`src/rtl/alu_pkg.sv`:
```
// Shared definitions for the ALU issue/writeback controller: opcodes, instruction
// field positions and the decoded instruction record.
package alu_pkg;

   localparam logic [3:0] COP_ZERO  = 4'b0000;
   localparam logic [3:0] COP_ADD   = 4'b0001;
   localparam logic [3:0] COP_SUB   = 4'b0010;
   localparam logic [3:0] COP_PASSB = 4'b0011;
   localparam logic [3:0] COP_EQ    = 4'b0100;
   localparam logic [3:0] COP_ADD6  = 4'b0110;
   localparam logic [3:0] COP_ADD7  = 4'b0111;
   localparam logic [3:0] COP_ADDE  = 4'b1110;
   localparam logic [3:0] COP_ADDF  = 4'b1111;

   localparam int COP_MSB = 15;
   localparam int COP_LSB = 12;
   localparam int RD_MSB  = 11;
   localparam int RD_LSB  = 9;
   localparam int RA_MSB  = 8;
   localparam int RA_LSB  = 6;
   localparam int RB_MSB  = 5;
   localparam int RB_LSB  = 3;

   typedef struct packed {
      logic [3:0] cop;
      logic [2:0] rd;
      logic [2:0] ra;
      logic [2:0] rb;
   } instr_t;

   function automatic logic is_legal_cop(input logic [3:0] cop);
      logic legal;
      legal = 1'b0;
      case (cop)
         COP_ZERO, COP_ADD, COP_SUB, COP_PASSB, COP_EQ,
         COP_ADD6, COP_ADD7, COP_ADDE, COP_ADDF: legal = 1'b1;
         default: legal = 1'b0;
      endcase
      return legal;
   endfunction

endpackage

```
`src/rtl/alu_issue_regfile.sv`:
```
// Architectural register file: two operand read ports, one debug read port and a
// single synchronous write port, all cleared by synchronous reset.
module alu_issue_regfile #(
   parameter int INPUT_WIDTH = 16,
   parameter int NREGS       = 8
) (
   input  logic                   clk,
   input  logic                   reset,
   input  logic                   writeEn_i,
   input  logic [2:0]             writeAddr_i,
   input  logic [INPUT_WIDTH-1:0] writeData_i,
   input  logic [2:0]             readAddrA_i,
   output logic [INPUT_WIDTH-1:0] readDataA_o,
   input  logic [2:0]             readAddrB_i,
   output logic [INPUT_WIDTH-1:0] readDataB_o,
   input  logic [2:0]             dbgAddr_i,
   output logic [INPUT_WIDTH-1:0] dbgData_o
);

   logic [INPUT_WIDTH-1:0] regs_q [NREGS];

   always_ff @(posedge clk) begin
      if (reset) begin
         for (int i = 0; i < NREGS; i++) begin
            regs_q[i] <= '0;
         end
      end else if (writeEn_i) begin
         regs_q[writeAddr_i] <= writeData_i;
      end
   end

   assign readDataA_o = regs_q[readAddrA_i];
   assign readDataB_o = regs_q[readAddrB_i];
   assign dbgData_o   = regs_q[dbgAddr_i];

endmodule

```
`src/rtl/alu_issue.sv`:
```
// Two-stage issue/writeback controller driving a combinational 16-bit ALU.
// Define ALU_ISSUE_FWD_EN to forward the ALU result instead of stalling on hazards.
module alu_issue
   import alu_pkg::*;
#(
   parameter int INPUT_WIDTH = 16,
   parameter int NREGS       = 8
) (
   input  logic                   clk,
   input  logic                   reset,
   input  logic                   instr_valid,
   input  logic [15:0]            instr_data,
   output logic                   instr_ready,
   output logic [INPUT_WIDTH-1:0] alu_reg_A,
   output logic [INPUT_WIDTH-1:0] alu_reg_B,
   output logic [3:0]             alu_cop,
   input  logic [INPUT_WIDTH-1:0] alu_result,
   input  logic                   alu_OVF,
   input  logic [2:0]             rd_addr,
   output logic [INPUT_WIDTH-1:0] rd_data,
   output logic                   ovf_flag,
   output logic                   illegal_flag,
   input  logic                   clear_flags,
   output logic                   busy
);

   logic                   dValid_q, dValid_d;
   instr_t                 dInstr_q, dInstr_d;
   logic                   eValid_q, eValid_d;
   logic                   eWb_q, eWb_d;
   logic [2:0]             eRd_q, eRd_d;
   logic [INPUT_WIDTH-1:0] aluA_q, aluA_d;
   logic [INPUT_WIDTH-1:0] aluB_q, aluB_d;
   logic [3:0]             aluCop_q, aluCop_d;
   logic                   ovf_q, ovf_d;
   logic                   illegal_q, illegal_d;

   logic                   hazard;
   logic                   advance;
   logic                   eWriting;
   logic [INPUT_WIDTH-1:0] rfDataA, rfDataB;
   logic [INPUT_WIDTH-1:0] opA, opB;
   instr_t                 newInstr;
   logic                   unusedBits;

   assign unusedBits = ^instr_data[2:0];

   assign newInstr.cop = instr_data[COP_MSB:COP_LSB];
   assign newInstr.rd  = instr_data[RD_MSB:RD_LSB];
   assign newInstr.ra  = instr_data[RA_MSB:RA_LSB];
   assign newInstr.rb  = instr_data[RB_MSB:RB_LSB];

   assign eWriting = eValid_q && eWb_q;

   alu_issue_regfile #(
      .INPUT_WIDTH(INPUT_WIDTH),
      .NREGS      (NREGS)
   ) uRegfile (
      .clk        (clk),
      .reset      (reset),
      .writeEn_i  (eWriting),
      .writeAddr_i(eRd_q),
      .writeData_i(alu_result),
      .readAddrA_i(dInstr_q.ra),
      .readDataA_o(rfDataA),
      .readAddrB_i(dInstr_q.rb),
      .readDataB_o(rfDataB),
      .dbgAddr_i  (rd_addr),
      .dbgData_o  (rd_data)
   );

   // With forwarding the instruction in E hands its result straight to D's operands.
`ifdef ALU_ISSUE_FWD_EN
   assign hazard = 1'b0;
   assign opA    = (eWriting && (eRd_q == dInstr_q.ra)) ? alu_result : rfDataA;
   assign opB    = (eWriting && (eRd_q == dInstr_q.rb)) ? alu_result : rfDataB;
`else
   assign hazard = eWriting && ((eRd_q == dInstr_q.ra) || (eRd_q == dInstr_q.rb));
   assign opA    = rfDataA;
   assign opB    = rfDataB;
`endif

   assign advance     = dValid_q && !hazard;
   assign instr_ready = !dValid_q || advance;

   always_comb begin
      dValid_d  = dValid_q;
      dInstr_d  = dInstr_q;
      if (instr_valid && instr_ready) begin
         dValid_d = 1'b1;
         dInstr_d = newInstr;
      end else if (advance) begin
         dValid_d = 1'b0;
      end

      // A stalled or empty D leaves a bubble in E, which idles the ALU at zero.
      eValid_d = advance;
      eWb_d    = advance && is_legal_cop(dInstr_q.cop);
      eRd_d    = dInstr_q.rd;
      aluCop_d = advance ? dInstr_q.cop : COP_ZERO;
      aluA_d   = advance ? opA : '0;
      aluB_d   = advance ? opB : '0;

      ovf_d     = clear_flags ? 1'b0 : ovf_q;
      illegal_d = clear_flags ? 1'b0 : illegal_q;
      if (eWriting && alu_OVF) begin
         ovf_d = 1'b1;
      end
      if (eValid_q && !eWb_q) begin
         illegal_d = 1'b1;
      end
   end

   always_ff @(posedge clk) begin
      if (reset) begin
         dValid_q  <= 1'b0;
         dInstr_q  <= '0;
         eValid_q  <= 1'b0;
         eWb_q     <= 1'b0;
         eRd_q     <= '0;
         aluA_q    <= '0;
         aluB_q    <= '0;
         aluCop_q  <= COP_ZERO;
         ovf_q     <= 1'b0;
         illegal_q <= 1'b0;
      end else begin
         dValid_q  <= dValid_d;
         dInstr_q  <= dInstr_d;
         eValid_q  <= eValid_d;
         eWb_q     <= eWb_d;
         eRd_q     <= eRd_d;
         aluA_q    <= aluA_d;
         aluB_q    <= aluB_d;
         aluCop_q  <= aluCop_d;
         ovf_q     <= ovf_d;
         illegal_q <= illegal_d;
      end
   end

   assign alu_reg_A    = aluA_q;
   assign alu_reg_B    = aluB_q;
   assign alu_cop      = aluCop_q;
   assign ovf_flag     = ovf_q;
   assign illegal_flag = illegal_q;
   assign busy         = dValid_q || eValid_q;

endmodule

```
`config.mk`:
```
export PLATFORM = ihp-sg13g2
export DESIGN_NAME = alu_issue
export DESIGN_NICKNAME = d
export VERILOG_FILES = /design/src/rtl/alu_pkg.sv /design/src/rtl/alu_issue_regfile.sv /design/src/rtl/alu_issue.sv
export SDC_FILE = /design/constraint.sdc
export NUM_CORES = 1
export LEC_CHECK = 0
export ABC_AREA = 0
export BUFFER_PORTS_ARGS = -buffer_cell sg13g2_buf_2
export CORE_MARGIN = 35
export CORE_UTILIZATION = 54
export CTS_CLUSTER_DIAMETER = 100
export DETAILED_ROUTE_END_ITERATION = 16
export GPL_TIMING_DRIVEN = 1
export PLACE_DENSITY = 0.76
export RECOVER_POWER = 25
export SLEW_MARGIN = 20
export SYNTH_ARGS = -nofsm -noshare
export SYNTH_HDL_FRONTEND = slang
export SYNTH_SLANG_ARGS = --single-unit
```
`constraint.sdc`:
```
create_clock -name clk -period 1.2 [get_ports clk]
set_input_delay 0.24 -clock clk [delete_from_list [all_inputs] [get_ports clk]]
set_output_delay 0.24 -clock clk [all_outputs]
set_load 0.01 [all_outputs]
```
==> results of run 1 <==
-- worst max-delay path, cell delays in order (launching register included) --
cell and delay [ps]:
dfrbpq_2 200, buf_8 80, nand3b_1 140, buf_8 130, buf_1 80, nor3_2 160, buf_8 140, buf_2 90
nand2_1 80, o21ai_1 90
-- state kept, by name, indices dropped and copies added (netlist names), named ones only --
signal,count
alu_cop,4
alu_reg_A,16
alu_reg_B,16
dInstr_q,10
dValid_q,1
eRd_d,3
eRd_q,3
eValid_q,1
eWb_q,1
illegal_flag,1
ovf_flag,1
uRegfile.regs_q,128
-- through the flow --
stage,util,hold slack [ps]
after detailed placement,0.6447,264.8
final,0.7773,53.25
after global routing,0.7773,14.67
after CTS,0.7228,24.30
after floorplan,-,244.7
after global placement,0.6447,251.2
-- how the worst max path moves through the flow --
stage	slack, ps	endpoint	start
floorplan	-50	rd_data[0]	rd_addr[2]
global placement	-120	rd_data[2]	rd_addr[2]
detailed placement	-130	rd_data[2]	rd_addr[2]
CTS	-140	instr_ready	eRd_q[2]
global route	-230	instr_ready	eRd_q[2]
finish	-130	uRegfile.regs_q[6][11]	eWb_q
-- metal layers --
| layer | wire [um] | vias to the layer above |
|---|---|---|
| Metal3 | 21160 | 454 |
| Metal4 | 3113 | 13 |
| Metal1 | - | 4606 |
| Metal5 | 124 | - |
| Metal2 | 26100 | 4438 |
-- final cells by class --
class                      count  area [um^2]
multi-input combinational    680         9551
clock inverter                 6        32.66
timing repair buffer         418         5392
tie                          186         1350
sequential                   186         9360
clock buffer                  49         1504
inverter                       7        38.10
fill                        1240         7800
-- cells in the final DEF (no fill, tap or decap), drive strengths merged, types with 3 or more instances in the layout --
cell type / netlist / routed
buf: 105 / 467
tiehi: 1 / 186
dfrbpq: 186 / 186
nand2b: 136 / 136
nand2: 130 / 130
o21ai: 128 / 128
mux4: 96 / 96
nor2b: 54 / 54
nor3: 44 / 44
a21oi: 40 / 40
mux2: 30 / 30
inv: 7 / 13
xnor2: 6 / 6
nor2: 6 / 6
nand3: 3 / 3
-- power by group through the flow --
| stage | logic (mW) | registers [mW] | clock network [mW] |
|---|---|---|---|
| 2_1_floorplan | 0.829 | 8.53 | 0 |
| 3_3_place_gp | 1.04 | 8.55 | 0 |
| 3_5_place_dp | 1.06 | 8.55 | 0 |
| 4_1_cts | 1.10 | 8.49 | 5.98 |
| 5_1_grt | 1.25 | 8.49 | 6.28 |
| 6_report | 1.19 | 8.49 | 6.00 |
-- what timing repair did --
item | CTS | global route
gates resized for setup | 168 | 197
endpoints found under the setup margin | 61 | 149
setup buffers | 96 | 77
hold buffers | 0 | 0
pin swaps | 10 | 25
-- kinds of logic (layout without fill, tap and decap cells) --
group           Yosys count  count (layout)
buf+inv                 112             480
simple gates            380             380
xor+xnor                  6               6
other cells               1             186
flops                   186             186
compound gates          168             168
mux                     126             126
==> metrics.md, run 1 <==
| Metric | Value |
|---|---|
| Hpwl dp | `31.51 mm` |
| Vias in the first global route | `8937` |
| Mean Syn Cell Area | `19.77 um^2` |
| Post-DP Area | `22580 um^2` |
| Tap Count | `0` |
| Area Overhead vs Synth | `40.69%` |
| Final TNS setup | `-6372 ps` |
| Internal cell power | `13.14 mW` |
| Max_cap viols | `0` |
| DRT Wirelength | `50.49 mm` |
| Critical Path Start Type | `flip-flop` |
| Die ar. | `67240 um^2` |
| Post-Synthesis Cell Area | `19350 um^2` |
| Lkg Pwr | `758.4 nW` |
| Max-fanout violation count | `1` |
| Chip width | `259.3 um` |
| Initial antenna violation count | `0` |
| Status | `finished, violations left` |
| Sw Pwr | `2.540 mW` |
| Initial Utilization | `0.5525` |
| 1st-iter DRT viols | `712` |
| Clock Skew | `9.637 ps` |
| Largest net degree at the start of global routing | `17` |
| Reg clk slew, reported paths | `30 ps` |
| Vias post-DR | `9511` |
| Post-route cell area | `27230 um^2` |
| Count leader, synth | `dfrbpq_1` |
| Post-synthesis xor/xnor area fraction | `0.004500` |
| Flops & latches, synth | `186` |
| Min setup slack post-route | `-128.3 ps` |
| CTS tree | `built` |
| Final period util | `1.107` |
| R2r setup slk | `-130 ps` |
| Max Fclk | `752.8 MHz` |
| Dpl cells | `1309` |
| Failing checks | `fanout limit, setup timing` |
| CP Max Fanout | `6` |
| Die Y | `259.3 um` |
| Post-synthesis mux area share | `0.2171` |
| Ys flop type | `dfrbpq_1` |
| GRT Max-Usage Layer | `Metal2` |
| Period minus WS final | `1328 ps` |
| Top Ports | `96` |
| Worst VDD drop | `0.007026 V` |
| Clock Tree Root | `buf_8` |
| Area contributors post-synth | `dfrbpq_1, mux4_1, nand2b_1, o21ai_1, nand2_1` |
| WP data required | `1420 ps` |
| Worst Path Arrival | `1550 ps` |
| Final setup viols | `135` |
| Maximum clock path buffer count | `3` |
| Metal3 usage | `0.1391` |
| R2R Path End | `uRegfile.regs_q[6][11]` |
| Setup WS pre-CTS | `-132.5 ps` |
| Fin. Hold Viols | `0` |
| Synthesis Warnings | `1` |
| Reg2reg start | `eWb_q` |
| Slew Viols, Final | `0` |
| CTS H-Tree Depth | `5` |
| Top cells by count, synth | `dfrbpq_1, nand2b_1, o21ai_1` |
| Drt via density | `6.208` |
| Tot GR Track Use | `0.08577` |
| Critical path type | `flip-flop to flip-flop` |
| Post-synth top area share | `0.4708` |
| Share of cells above drive strength 1 | `0.3466` |
| Metal2 Track Usage GR | `0.2086` |
| Simple-gate share of the synthesized area | `0.1755` |
| Worst hold path class | `primary input to flip-flop` |
| N_diodes | `0` |
| Design Power | `15.68 mW` |
| Global placer's final weighted congestion | `0.5119` |
| First-pass GRT wire length | `67.15 mm` |
| Core area | `35030 um^2` |
| Hold Path Origin | `alu_OVF` |
| Clock sink count | `186` |
| Non-Filler Instances | `1532` |
| Yosys top cell by area | `dfrbpq_1` |
| Global route total overflow | `0` |
| Rel. slew slack | `0.8900` |
| End of the worst hold path | `ovf_flag` |
| Worst hold path cell count | `3` |
| Pwr dens | `576.0 nW/um^2` |
| Comb power frac | `0.076` |
| Residual DRC count | `0` |
| Final ANT Viol Nets | `0` |
| Depth of the worst register-to-register path | `9` |
| Largest family of logic cells by synthesized area | `multiplexers` |
| Endpoint type of the worst setup path | `flip-flop` |
| Wirelength per Cell | `32.96 um` |
| Register share of total power | `0.541` |
| Grt Metal4 use | `0.002369` |
| Syn Inst Count | `979` |
| Worst Tran Pin Value | `275.7 ps` |
| Clock share of power | `0.383` |
| Port buffer count | `92` |
| DR pass1 iterations | `4` |
| Unrepaired setup endpoints after global routing | `yes` |
| Inserted Clock Buffers | `49` |
| Post-synth cell types | `25` |
| Net Sw Frac | `0.1619` |
| Register area share after synthesis | `0.4708` |
| Clk Latency, worst-skew pair | `380 ps` |
| Row count | `49` |
| Nets | `1568` |
| Compound-gate portion of the synthesized area | `0.07875` |
Note: power is estimated with default switching activity, not from simulation.
==> inputs of run 2 (changes only) <==
==> constraint.sdc (replaced) <==
create_clock -name clk -period 1.2 [get_ports clk]
set_input_delay 0.3 -clock clk [delete_from_list [all_inputs] [get_ports clk]]
set_output_delay 0.3 -clock clk [all_outputs]
set_load 0.01 [all_outputs]
==> run 2 against run 1 <==
The run still ends with fanout limit, setup timing unresolved. Sequential power barely moved. Worst setup slack got worse by 110 ps. Clock skew fell by 1.9 ps. Routed wire length fell by 6.8%. Largest power group unchanged. Clock-buffer cell count did not move. Critical endpoint is now instr_ready.
==> metrics.md, run 2 (synthesis results as in run 1) <==
| Metric | Value |
|---|---|
| Min setup slack post-route | `-236.3 ps` |
| Clock share of power | `0.383` |
| Clock Skew | `7.699 ps` |
| Top Ports | `96` |
| Non-Filler Instances | `1508` |
| Period minus WS final | `1436 ps` |
| CTS H-Tree Depth | `5` |
| Commonest non-fill, non-tap cell in the layout | `buf_1` |
| Die ar. | `67240 um^2` |
| N_diodes | `0` |
| Tot GR Track Use | `0.08584` |
| Core area | `35030 um^2` |
| Most frequent cells in the layout | `buf_1, tiehi, dfrbpq_2` |
| Worst Path Arrival | `1140 ps` |
| Tap Count | `0` |
| Lkg Pwr | `783.2 nW` |
| Slew Viols, Final | `0` |
| Post-route cell area | `26040 um^2` |
| Row count | `49` |
| Worst VDD drop | `0.01603 V` |
| Endpoint type of the worst setup path | `primary output` |
| DRT Wirelength | `47.08 mm` |
| Largest net degree at the start of global routing | `17` |
| Status | `finished, violations left` |
| Dpl cells | `1306` |
| Initial Utilization | `0.5525` |
| WP data required | `900 ps` |
| Internal cell power | `13.14 mW` |
| Residual DRC count | `0` |
| Inserted Clock Buffers | `49` |
| Max_cap viols | `0` |
| Vias post-DR | `9229` |
| Sw Pwr | `2.510 mW` |
| Fill count | `1407` |
| Final period util | `1.197` |
| Max Fclk | `696.2 MHz` |
| Register share of total power | `0.542` |
| Fin. Hold Viols | `0` |
| Port buffer count | `92` |
| First-pass GRT wire length | `67.23 mm` |
| Critical path type | `flip-flop to primary output` |
| Register area | `9362 um^2` |
| Max reg flops | `128` |
| Maximum clock path buffer count | `3` |
| Critical Path Start Type | `flip-flop` |
| Global placer's final weighted congestion | `0.5048` |
| Comb power frac | `0.075` |
| Hpwl dp | `30.95 mm` |
| Max-fanout violation count | `1` |
| Nets | `1544` |
| Largest Register | `uRegfile.regs_q` |
| Worst hold path class | `primary input to flip-flop` |
| CTS tree | `built` |
| Share of cells above drive strength 1 | `0.2964` |
| Clock Tree Root | `buf_8` |
| Final ANT Viol Nets | `0` |
| Vias in the first global route | `8886` |
| Rel. slew slack | `0.9060` |
| Wirelength per Cell | `31.22 um` |
| Unrepaired setup endpoints after global routing | `yes` |
| Global route total overflow | `0` |
| Clock sink count | `186` |
| CP Max Fanout | `3` |
| Final setup viols | `24` |
| Initial antenna violation count | `0` |
| Worst Tran Pin Value | `235.8 ps` |
| Chip width | `259.3 um` |
| Post-DP Area | `22860 um^2` |
| Reg clk slew, reported paths | `30 ps` |
| Net Sw Frac | `0.1603` |
| Die Y | `259.3 um` |
| Multi-input logic area | `9348 um^2` |
| Failing checks | `fanout limit, setup timing` |
| Drt via density | `6.120` |
| Area Overhead vs Synth | `34.53%` |
| Clk Latency, worst-skew pair | `380 ps` |
| DR pass1 iterations | `4` |
| Pwr dens | `601.1 nW/um^2` |
| 1st-iter DRT viols | `688` |
## run 2: cell count changes in the layout (fill, tap and decap cells not counted), moves of 2 or more
cell     previous run  this run
a21oi_1            30        28
a21oi_2            10        12
buf_1             198       196
buf_16             41        24
buf_2             115       121
buf_8             101        90
mux2_1             26        28
mux2_2              4         2
nand2_1            33       102
nand2_2            97        28
nor3_1             34        29
nor3_2             10        15
## run 2: cell type report
class                      count  area share
inverter                       7    0.001463
timing repair buffer         394      0.1691
tie                          186     0.05185
multi-input combinational    680      0.3590
clock buffer                  49     0.05777
clock inverter                 6    0.001254
sequential                   186      0.3596
## run 2: routing by layer
| metal | wire length [um] | global-route usage | share of wire | vias up |
|---|---|---|---|---|
| Metal2 | 25110 | 0.2191 | 0.53 | 4281 |
| Metal1 | - | - | - | 4558 |
| Metal4 | 2787 | 0.005424 | 0.059 | 4 |
| Metal3 | 19140 | 0.1285 | 0.41 | 386 |
| Metal5 | 38 | 0 | 0.00081 | - |
## run 2: power groups by stage
stage	registers [mW]	clock network (mW)	logic, mW
2_1_floorplan	8.53	0	0.843
3_3_place_gp	8.54	0	1.08
3_5_place_dp	8.54	0	1.09
4_1_cts	8.49	6.00	1.12
5_1_grt	8.49	6.29	1.22
6_report	8.49	5.99	1.17
## run 2: worst max-delay path: stages, from the launching register on
cell and delay (ps):
dfrbpq_2 210, xnor2_1 160, and4_1 240, nor2_2 70, buf_8 80
## run 2: metrics by stage
stage,setup TNS (ps),util,setup slack (ps),hold slack (ps),power [mW]
after floorplan,-362.0,-,-15.33,244.7,9.371
after CTS,-2053,0.7268,-171.4,73.73,15.60
after global placement,-3779,0.6527,-198.7,257.9,9.626
after detailed placement,-4957,0.6527,-206.7,253.6,9.634
final,-1700,0.7433,-236.3,115.6,15.65
after global routing,-5662,0.7433,-298.3,92.08,16.00
## run 2: path summary, 6_finish.rpt
kind / endpoint / slack [ps] / start / cells past startpoint
setup reg to reg: alu_reg_B[15] / -10 / eRd_q[2] / 8
hold reg to reg: eWb_q / 270 / flip-flop / 2
setup / recovery: instr_ready / -240 / eRd_q[2] / 4
hold / removal: ovf_flag / 120 / alu_OVF / 3
## run 2: repair_timing
action,in CTS,in global routing
endpoints found under the setup margin,23,125
resized for setup,147,41
hold buffers,0,0
setup buffers,96,51
pin swaps,7,11
==> inputs of run 3 (changes only) <==
Settings changed: SETUP_SLACK_MARGIN from default to 0.4, SLEW_MARGIN 20 to default.
==> run 3 against run 2 <==
The flow still finishes with violations (fanout limit, setup timing). Clock-buffer cell count is the same. Critical path depth is the same. Core utilization grew 4.4 points. Via count grew 6.9%. Global-route usage grew 0.41 points. Sequential share of layout area shrank 2.0 points. Clock skew is essentially flat. Largest power group unchanged.
==> metrics.md, run 3 (synthesis results as in run 1) <==
| Metric | Value |
|---|---|
| Rel. slew slack | `0.8916` |
| Worst Tran Pin Value | `271.9 ps` |
| Share of cells above drive strength 1 | `0.3517` |
| Commonest non-fill, non-tap cell in the layout | `buf_1` |
| Max_cap viols | `0` |
| Worst Setup SP | `eRd_q[0]` |
| Hpwl dp | `32.01 mm` |
| Global route total overflow | `0` |
| Final setup viols | `129` |
| Residual DRC count | `0` |
| Largest Register | `uRegfile.regs_q` |
| Fin. Hold Viols | `0` |
| Status | `finished, violations left` |
| Post-route cell area | `27580 um^2` |
| Die Y | `259.3 um` |
| Failing checks | `fanout limit, setup timing` |
| N_diodes | `0` |
| Nets | `1600` |
| Clock sink count | `186` |
| Top Ports | `96` |
| Worst hold slack | `113.7 ps` |
| Design Power | `15.77 mW` |
| Final core occ | `0.7874` |
| Lkg Pwr | `744.5 nW` |
| Vias in the first global route | `9124` |
| Register share of total power | `0.538` |
| Worst hold path class | `primary input to flip-flop` |
| Pwr dens | `571.7 nW/um^2` |
| Worst Path Arrival | `1090 ps` |
| Chip width | `259.3 um` |
| Comb power frac | `0.078` |
| 1st-iter DRT viols | `887` |
| Post-DP Area | `23320 um^2` |
| Sw Pwr | `2.603 mW` |
| Grt Metal4 use | `0.003304` |
| Critical path type | `flip-flop to primary output` |
| Vias post-DR | `9866` |
| DRT Wirelength | `51.92 mm` |
| Initial Utilization | `0.5525` |
| Max Fclk | `720.9 MHz` |
| Slew Viols, Final | `0` |
| Net Sw Frac | `0.1650` |
| Row count | `49` |
| Most frequent cells in the layout | `buf_1, tiehi, dfrbpq_2` |
| Final ANT Viol Nets | `0` |
| Endpoint type of the worst setup path | `primary output` |
| Worst hold path cell count | `3` |
| Max reg flops | `128` |
| Area Overhead vs Synth | `42.51%` |
| Drt via density | `6.308` |
| Reg clk slew, reported paths | `30 ps` |
| Unrepaired setup endpoints after global routing | `yes` |
| End of the worst hold path | `ovf_flag` |
| First-pass GRT wire length | `70.50 mm` |
| Clock Skew | `7.878 ps` |
| Clock share of power | `0.384` |
| Final period util | `1.156` |
| CTS tree | `built` |
| Min setup slack post-route | `-187.1 ps` |
| Tot GR Track Use | `0.08999` |
| Internal cell power | `13.17 mW` |
| Metal3 usage | `0.1366` |
| Clk Latency, worst-skew pair | `380 ps` |
| DR pass1 iterations | `5` |
| Critical Path Start Type | `flip-flop` |
| Maximum clock path buffer count | `3` |
| Hold_buf cts | `0` |
| Wirelength per Cell | `33.20 um` |
| Clock Tree Root | `buf_8` |
| Largest net degree at the start of global routing | `17` |
| Port buffer count | `92` |
| Reg2reg start | `dInstr_q[5]` |
| Depth of the worst register-to-register path | `13` |
| Metal2 Track Usage GR | `0.2297` |
| CP Max Fanout | `4` |
| Global placer's final weighted congestion | `0.5247` |
| Inserted Clock Buffers | `49` |
| R2R Path End | `alu_reg_B[8]` |
| WP data required | `900 ps` |
| Period minus WS final | `1387 ps` |
| Final TNS setup | `-10300 ps` |
| Tap Count | `0` |
| Worst VDD drop | `0.01121 V` |
| Die ar. | `67240 um^2` |
| Max-fanout violation count | `1` |
| GRT Max-Usage Layer | `Metal2` |
| R2r setup slk | `-180 ps` |
| Initial antenna violation count | `0` |
| CTS H-Tree Depth | `5` |
| Hold Path Origin | `alu_OVF` |
| Core area | `35030 um^2` |
## run 3: cell types whose count changed in the layout (fill, tap and decap cells not counted), moves of 7 or more
cell     delta
a21oi_1     +7
a21oi_2     -7
buf_1      +14
buf_16     +14
buf_2      +13
buf_8      +17
nand2_1    -41
nand2_2    +41
nor3_1     -29
nor3_2     +29
## run 3: power by group through the flow
stage	clock [mW]	combinational [mW]	sequential [mW]
global route	6.32	1.28	8.49
detailed placement	0	1.10	8.55
finish	6.06	1.23	8.49
floorplan	0	0.914	8.53
global placement	0	1.09	8.54
CTS	6.00	1.16	8.48
## run 3: final cells by class
class,count,area (um^2)
multi-input combinational,680,9667
timing repair buffer,450,5628
clock inverter,6,32.66
inverter,7,38.10
clock buffer,49,1504
tie,186,1350
sequential,186,9362
fill,1183,7446
## run 3: worst max-delay path: stages (launching register included)
cell      delay [ps]
dfrbpq_2         210
xnor2_1          130
and4_1           220
nor2_2            60
buf_2             90
## run 3: metrics by stage
step | instances | worst slack (ps)
global placement | 1333 | -221.8
detailed placement | 1333 | -239.7
global route | 1564 | -289.8
floorplan | 1164 | -13.17
CTS | 1506 | -192.7
finish | 1564 | -187.1
## run 3: worst max path at each step
stage,end,slack (ps),depth (start not counted)
4_1_cts,instr_ready,-190,5
2_1_floorplan,uRegfile.regs_q[1][10],-10,7
3_3_place_gp,rd_data[7],-220,5
5_1_grt,instr_ready,-290,4
6_report,instr_ready,-190,4
3_5_place_dp,rd_data[7],-240,5
## run 3: layer usage
layer / vias up / routed length [um]
Metal4: 10 / 3983
Metal2: 4593 / 26750
Metal5: - / 43
Metal1: 4683 / -
Metal3: 580 / 21140
## run 3: what timing repair did
action / in CTS / in global routing
pin swaps: 17 / 13
endpoints found under the hold margin: 0 / 0
endpoints found under the setup margin: 237 / 237
gates resized for setup: 199 / 84
gates cloned: 0 / 0
setup buffers: 118 / 58
